`config.mk`:
```
export PLATFORM = asap7
export DESIGN_NAME = dual_dispatch_unit
export DESIGN_NICKNAME = d
export VERILOG_FILES = /design/src/rtl/dual_dispatch_unit.sv
export SDC_FILE = /design/constraint.sdc
export NUM_CORES = 1
export LEC_CHECK = 0
export ABC_AREA = 0
export ABC_CLOCK_PERIOD_IN_PS = 360
export BUFFER_PORTS_ARGS = -buffer_cell BUFx2_ASAP7_75t_R
export CORE_MARGIN = 1
export CORE_UTILIZATION = 47
export CORNER = TC
export DETAILED_ROUTE_END_ITERATION = 10
export GPL_TIMING_DRIVEN = 0
export PLACE_DENSITY = 0.79
export RECOVER_POWER = 100
export SYNTH_ARGS = -nofsm -noshare
export SYNTH_HDL_FRONTEND = slang
export SYNTH_SLANG_ARGS = --single-unit
```
`constraint.sdc`:
```
# times in ps, capacitances in fF
create_clock -name clk -period 360 [get_ports clk]
set_clock_uncertainty 5 [all_clocks]
set_input_delay 36 -clock clk [delete_from_list [all_inputs] [get_ports clk]]
set_output_delay 36 -clock clk [all_outputs]
set_load 1 [all_outputs]
```
`src/rtl/dual_dispatch_unit.sv`:
```
// Dual-slot dispatch buffer between decode and the reservation stations.
// Holds one decoded pair and routes each entry to its unit port.
module dual_dispatch_unit #(
  parameter int PAY_W = 32,
  parameter int CNT_W = 16
) (
  input  logic             clk,
  input  logic             rst,
  input  logic             flush,
  input  logic             in_valid,
  output logic             in_ready,
  input  logic [3:0]       first_class,
  input  logic [3:0]       second_class,
  input  logic [PAY_W-1:0] first_pay,
  input  logic [PAY_W-1:0] second_pay,
  output logic             alu_valid,
  output logic             mul_valid,
  output logic             fp_valid,
  output logic             mem_valid,
  input  logic             alu_ready,
  input  logic             mul_ready,
  input  logic             fp_ready,
  input  logic             mem_ready,
  output logic [PAY_W-1:0] alu_pay,
  output logic [PAY_W-1:0] mul_pay,
  output logic [PAY_W-1:0] fp_pay,
  output logic [PAY_W-1:0] mem_pay,
  output logic             alu_slot,
  output logic             mul_slot,
  output logic             fp_slot,
  output logic             mem_slot,
  output logic [CNT_W-1:0] stall_cnt
);

  logic             e0_v_q, e0_v_d;
  logic [3:0]       e0_cls_q, e0_cls_d;
  logic [PAY_W-1:0] e0_pay_q, e0_pay_d;
  logic             e1_v_q, e1_v_d;
  logic [3:0]       e1_cls_q, e1_cls_d;
  logic [PAY_W-1:0] e1_pay_q, e1_pay_d;
  logic [CNT_W-1:0] cnt_q, cnt_d;

  logic [3:0]       rdy;
  logic [3:0]       sel0;
  logic [3:0]       sel1;
  logic [3:0]       uvld;
  logic [PAY_W-1:0] upay [4];
  logic             fire0;
  logic             fire1;
  logic             cap;

  // Multi-hot classes collapse to the lowest set bit (alu first).
  function automatic logic [3:0] lowbit(input logic [3:0] c);
    return c & (~c + 4'd1);
  endfunction

  assign rdy = {mem_ready, fp_ready, mul_ready, alu_ready};

  // Unit selection: E0 has priority on a shared unit.
  always_comb begin
    sel0 = {4{e0_v_q}} & e0_cls_q;
    sel1 = {4{e1_v_q}} & e1_cls_q & ~sel0;
    uvld = sel0 | sel1;
    for (int i = 0; i < 4; i++) begin
      upay[i] = '0;
      if (sel0[i])
        upay[i] = e0_pay_q;
      else if (sel1[i])
        upay[i] = e1_pay_q;
    end
    fire0 = e0_v_q & ((e0_cls_q == 4'd0) | (|(sel0 & rdy)));
    fire1 = e1_v_q & ((e1_cls_q == 4'd0) | (|(sel1 & rdy)));
  end

  assign in_ready  = (~e0_v_q | fire0) & (~e1_v_q | fire1);
  assign cap       = in_valid & in_ready & ~flush;

  assign alu_valid = uvld[0];
  assign mul_valid = uvld[1];
  assign fp_valid  = uvld[2];
  assign mem_valid = uvld[3];
  assign alu_pay   = upay[0];
  assign mul_pay   = upay[1];
  assign fp_pay    = upay[2];
  assign mem_pay   = upay[3];
  assign alu_slot  = sel1[0];
  assign mul_slot  = sel1[1];
  assign fp_slot   = sel1[2];
  assign mem_slot  = sel1[3];
  assign stall_cnt = cnt_q;

  // Entry next state: flush, then capture, then retire fired entries.
  always_comb begin
    e0_v_d   = e0_v_q;
    e0_cls_d = e0_cls_q;
    e0_pay_d = e0_pay_q;
    e1_v_d   = e1_v_q;
    e1_cls_d = e1_cls_q;
    e1_pay_d = e1_pay_q;
    unique case (1'b1)
      flush: begin
        e0_v_d = 1'b0;
        e1_v_d = 1'b0;
      end
      cap: begin
        e0_v_d   = 1'b1;
        e0_cls_d = lowbit(first_class);
        e0_pay_d = first_pay;
        e1_v_d   = 1'b1;
        e1_cls_d = lowbit(second_class);
        e1_pay_d = second_pay;
      end
      default: begin
        if (fire0) e0_v_d = 1'b0;
        if (fire1) e1_v_d = 1'b0;
      end
    endcase
  end

  // Saturating count of cycles where decode was held off.
  always_comb begin
    cnt_d = cnt_q;
    if (in_valid & ~in_ready & ~flush & ~(&cnt_q))
      cnt_d = cnt_q + CNT_W'(1);
  end

  // State registers with synchronous reset.
  always_ff @(posedge clk) begin
    if (rst) begin
      e0_v_q   <= 1'b0;
      e0_cls_q <= '0;
      e0_pay_q <= '0;
      e1_v_q   <= 1'b0;
      e1_cls_q <= '0;
      e1_pay_q <= '0;
      cnt_q    <= '0;
    end else begin
      e0_v_q   <= e0_v_d;
      e0_cls_q <= e0_cls_d;
      e0_pay_q <= e0_pay_d;
      e1_v_q   <= e1_v_d;
      e1_cls_q <= e1_cls_d;
      e1_pay_q <= e1_pay_d;
      cnt_q    <= cnt_d;
    end
  end

endmodule

```
==> flow_summary.json, run 1 <==
{
  "final_nets": 1017,
  "initial_core_util_pct": 47.9,
  "fillers": 935,
  "worst_pin_slew_ps": 75.2,
  "ant_nets": 0,
  "drt_wl_total_mm": 2.30,
  "dieArea_um2": 230,
  "max_freq_mhz": 2830,
  "cp-start-kind": "flip-flop",
  "vias": 7383,
  "cp.required_ps": 319,
  "period_needed_ps": 354,
  "final_util_pct": 64.1,
  "die_w_um": 15.2,
  "run_status": "complete, no violations",
  "avgSynthCellArea_um2": 0.131,
  "end_kind": "output port",
  "final_common_cell": "BUFx2",
  "die_h_um": 15.2,
  "drive_gt1_share_pct": 58.1,
  "layout.cells.non_filler": 1038,
  "io_pins": 233,
  "worstSetupPathType": "flip-flop to output port",
  "placed_cells": 948,
  "r2r_setup_slack_ps": 9,
  "core_area_um2": 170,
  "drv_cap": 0,
  "synth_cell_types": 28,
  "path_max_fanout": 5,
  "grt_usage_pct": 11.9,
  "rsz0062_at_grt": "true",
  "cts_buffers": 9,
  "final.setup.tns_ps": 0,
  "drt-pass1-iter-count": 6,
  "finalHoldViolations": 0,
  "maxSlewViolCount": 0,
  "syn-num-nets": 700,
  "mostFrequentLayoutCells": "399 x BUFx2, 128 x OAI22x1, 90 x DFFHQNx1",
  "cts_tree": "done",
  "ff2ff_path_depth": 7,
  "setup_viol": 0,
  "endpoint": "in_ready",
  "numClockSinks": 90,
  "startpoint": "e0_v_q",
  "clock_latency_ps": 66,
  "ir_drop_uv": 2460,
  "syn_inst": 620,
  "syn_to_final_growth_pct": 33.9,
  "root_buffer": "BUFx4",
  "dpl_cell_area_um2": 101,
  "grt_pass1_vias": 6941,
  "wl_per_cell_um": 2.21,
  "ys_warn_count": 1,
  "drt_iter0_drc": 133,
  "port_buffers": 232,
  "hp-class": "input port to flip-flop",
  "num_rows": 48,
  "cp.arrival_ps": 313,
  "grt_max_degree": 19,
  "hpwl_mm": 1.72,
  "powerDensity_mw_per_mm2": 6260,
  "insertedDiodeCount": 0,
  "synth_area_um2": 81.4,
  "drcViolationCount": 0,
  "grt_pass1_wl_mm": 3.50,
  "yosysSeqAreaShare_pct": 32.2,
  "slew_headroom_pct": 76.5,
  "post-route-period-util_pct": 98.3,
  "r2r-start": "stall_cnt[3]",
  "htree_num_levels": 3,
  "clock_path_buffers": 2,
  "path_clk_slew_ps": 27,
  "r2r_end": "stall_cnt[9]",
  "yosys_register_bits": 90,
  "leakage_nw": 106,
  "avgViaCountPerCell": 7.11,
  "gp_congestion": 0.586,
  "overflow": 0,
  "finalInstanceArea_um2": 109
}
==> area by class of cell <==
class                   count  area [um2]  area share (%)
plain buffers             116        9.35            8.58
inverters                  33        1.44            1.32
clock buffers              13        1.71            1.57
clock inverters             3       0.219           0.201
flip-flops and latches     90        26.2            24.1
repair buffers            311        22.8            20.9
multi-input cells         376        44.4            40.7
well taps                  96        2.80            2.57
==> what timing repair did <==
item | CTS | global route
setup buffers | 7 | 0
pin swaps | 3 | 3
hold buffers | 72 | 0
resized for setup | 13 | 10
endpoints found under the setup margin | 180 | 111
endpoints found under the hold margin | 71 | 0
==> power by group <==
| part | internal (W) | switching (W) |
|---|---|---|
| clock | 0.0000931 | 0.000104 |
| sequential | 0.000317 | 0.00000596 |
| combinational | 0.0000757 | 0.0000868 |
| total | 0.000486 | 0.000196 |
==> through the flow <==
stage | total power (W) | hold WS (ps) | setup slack (ps)
5_1_grt | 0.000699 | 0.465 | -4.77
6_report | 0.000682 | 3.79 | 6.10
3_5_place_dp | 0.000482 | 54.0 | -16.0
4_1_cts | 0.000683 | 2.56 | 1.20
2_1_floorplan | 0.000449 | 25.7 | 14.7
3_3_place_gp | 0.000481 | 53.2 | -16.6
==> cell usage after synthesis, drive strengths merged <==
cell type	number	area [um2]
AOI21	3	0.350
AO31	2	0.467
AND3	13	1.14
OAI22	128	18.7
OR5	3	0.350
AO21	11	0.962
OAI21	12	1.40
NAND2	71	6.27
OA211	74	8.63
AND4	3	0.306
DFFHQN	90	26.2
INV	33	1.44
AO22	1	0.131
OA31	1	0.219
BUF	121	9.65
AO33	1	0.146
OR3	13	1.14
OR4	5	0.510
OA21	5	0.510
AND2	5	0.437
OR2	11	0.962
AOI211	1	0.175
NOR2	11	0.962
XNOR2	2	0.321
==> critical path: stages (launching register included) <==
cell	delay, ps
DFFHQNx1	72
OR2x6	36
AO33x2	38
OR4x1	42
BUFx6f	22
AND2x4	19
BUFx6f	16
==> per-layer routing <==
metal  GRT usage, %  routed length (um)  share of wire (%)  vias up
M1                -                   -                  -     2843
M2             26.0                 824                 36     3889
M3             23.4                1060                 46      539
M4             4.99                 314                 14      112
M5             4.00                 101                4.4        0
M6                0                   0                  0        0
M7                0                   0                  0        -
==> kinds of logic after synthesis <==
kind of cell              Yosys count  share of synthesized area, %
AOI/OAI and AO/OA                 239                          38.9
DFF                                90                          32.2
xor gates and xnor gates            2                         0.394
buffers and inverters             154                          13.6
and+or+nand+nor                   135                          14.8
==> flip-flops by register name, indices dropped and copies added, names as in the netlist <==
name and flops:
e1_cls_q 4, e1_v_q 1, e0_v_q 1, e1_pay_q 32, e0_pay_q 32, stall_cnt 16
e0_cls_q 4
==> worst min-delay path by stage <==
stage | from | to | slack (ps) | cells after the start
finish | first_class[0] | e0_cls_q[0] | 4 | 3
global route | first_class[0] | e0_cls_q[0] | 0.5 | 3
CTS | first_class[0] | e0_cls_q[0] | 3 | 3
detailed placement | rst | stall_cnt[11] | 54 | 2
global placement | rst | stall_cnt[11] | 53 | 2
floorplan | rst | stall_cnt[11] | 26 | 1
Note: power is estimated with default switching activity, not from simulation.
==> run 2, diff against run 1 <==
- PLACE_DENSITY: 0.79 -> default
- PLACE_DENSITY_LB_ADDON: default -> 0.3
==> flow_summary.json, run 2 (synthesis results as in run 1) <==
{
  "overflow": 0,
  "insertedDiodeCount": 0,
  "max_freq_mhz": 2820,
  "cp_top_family": "simple AND/OR/NAND/NOR gates",
  "initial_core_util_pct": 47.9,
  "die_w_um": 15.2,
  "grt_pass1_wl_mm": 3.51,
  "run_status": "complete, no violations",
  "vias": 7434,
  "avgViaCountPerCell": 7.13,
  "final_common_cell": "BUFx2",
  "final.setup.tns_ps": 0,
  "wl_per_cell_um": 2.20,
  "maxSlewViolCount": 0,
  "worstSetupPathType": "flip-flop to output port",
  "grt_usage_pct": 12.0,
  "numClockSinks": 90,
  "io_pins": 233,
  "port_buffers": 232,
  "powerDensity_mw_per_mm2": 6240,
  "clock_path_buffers": 2,
  "ant_nets": 0,
  "dieArea_um2": 230,
  "grt_max_degree": 16,
  "drt_wl_total_mm": 2.30,
  "grt_pass1_vias": 6942,
  "num_rows": 48,
  "root_buffer": "BUFx4",
  "cp.arrival_ps": 314,
  "slew_headroom_pct": 76.4,
  "multiInputGateArea_um2": 44.4,
  "drt-pass1-iter-count": 4,
  "htree_num_levels": 3,
  "leakage_nw": 107,
  "hp-class": "input port to flip-flop",
  "mostFrequentLayoutCells": "397 x BUFx2, 128 x OAI22x1, 90 x DFFHQNx1",
  "final_nets": 1021,
  "worst_slack_ps": 5.43,
  "path_buf_inv": 2,
  "worst_pin_slew_ps": 75.5,
  "cts_tree": "done",
  "period_needed_ps": 355,
  "hpwl_mm": 1.70,
  "cpPeakStageDelay_ps": 72,
  "setup_viol": 0,
  "end_kind": "output port",
  "rsz0062_at_grt": "true",
  "cp_slowest_cell": "DFFHQNx1",
  "cts_buffers": 9,
  "post-route-period-util_pct": 98.5,
  "path_max_fanout": 5,
  "ir_drop_uv": 2700,
  "syn_to_final_growth_pct": 34.4,
  "cp.required_ps": 319,
  "path_clk_slew_ps": 31,
  "core_area_um2": 170,
  "path_cells": "OR2x6 > AO33x2 > OR4x1 > BUFx6f > AND2x4 > BUFx6f",
  "gp_congestion": 0.580,
  "cp-start-kind": "flip-flop",
  "clock_latency_ps": 67,
  "fillers": 872,
  "die_h_um": 15.2,
  "finalHoldViolations": 0,
  "drv_cap": 0,
  "seq_area_um2": 26.2,
  "drcViolationCount": 0,
  "drive_gt1_share_pct": 58.2,
  "place_ws_ps": -13.8,
  "cpMostUsedCell": "BUFx6f",
  "drt_iter0_drc": 151
}
[run 2: cell types whose count changed in the layout (fill, tap and decap cells not counted), sizes merged]
cell	before	now
INV	36	37
BUF	440	443
[run 2: report_power, final]
part | switching, W | internal, W
clock | 0.000109 | 0.0000889
sequential | 0.00000598 | 0.000317
combinational | 0.0000866 | 0.0000761
total | 0.000201 | 0.000482
[run 2: final timing paths]
check | from | to | slack (ps) | cells past startpoint
worst max-delay path | e0_v_q | in_ready | 5 | 6
worst min-delay path | first_pay[25] | e0_pay_q[25] | 8 | 3
worst max register to register | e0_v_q | stall_cnt[8] | 10 | 9
worst min register to register | stall_cnt[15] | stall_cnt[15] | 59 | 1
[run 2: repair_timing]
item	CTS	global route
setup buffers	7	3
gates cloned	0	0
endpoints found under the setup margin	185	96
hold buffers	72	1
pin swaps	4	2
hold endpoints to repair	71	1
resized for setup	14	9
[run 2: metal layers]
layer / up-vias / wire, um / part of all wire (%) / track usage (%)
M1: 2851 / - / - / -
M5: 0 / 99 / 4.3 / 3.77
M2: 3922 / 842 / 37 / 27.1
M7: - / 0 / 0 / 0
M6: 0 / 0 / 0 / 0
M4: 127 / 281 / 12 / 4.16
M3: 534 / 1070 / 47 / 23.4
[run 2: layout make-up]
type	count	share of cell area, %
multi-input cells	376	40.6
flip-flops and latches	90	24.0
repair buffers	315	21.2
plain buffers	116	8.55
well taps	96	2.56
clock buffers	12	1.45
inverters	33	1.32
clock inverters	4	0.333
[run 2: per-stage QoR]
step	hold WS, ps	util [%]	total power [W]	instance area (um2)	cells
after floorplan	25.7	-	0.000449	81.4	620
after global placement	52.6	59.4	0.000481	101	948
after detailed placement	52.2	59.4	0.000481	101	948
after CTS	1.05	64.1	0.000683	109	1039
after global routing	3.03	64.3	0.000701	109	1042
final	8.16	64.3	0.000683	109	1042
[run 2: worst min-delay path, stage by stage]
cell     delay (ps)
BUFx2            15
BUFx2            17
OA211x2          30
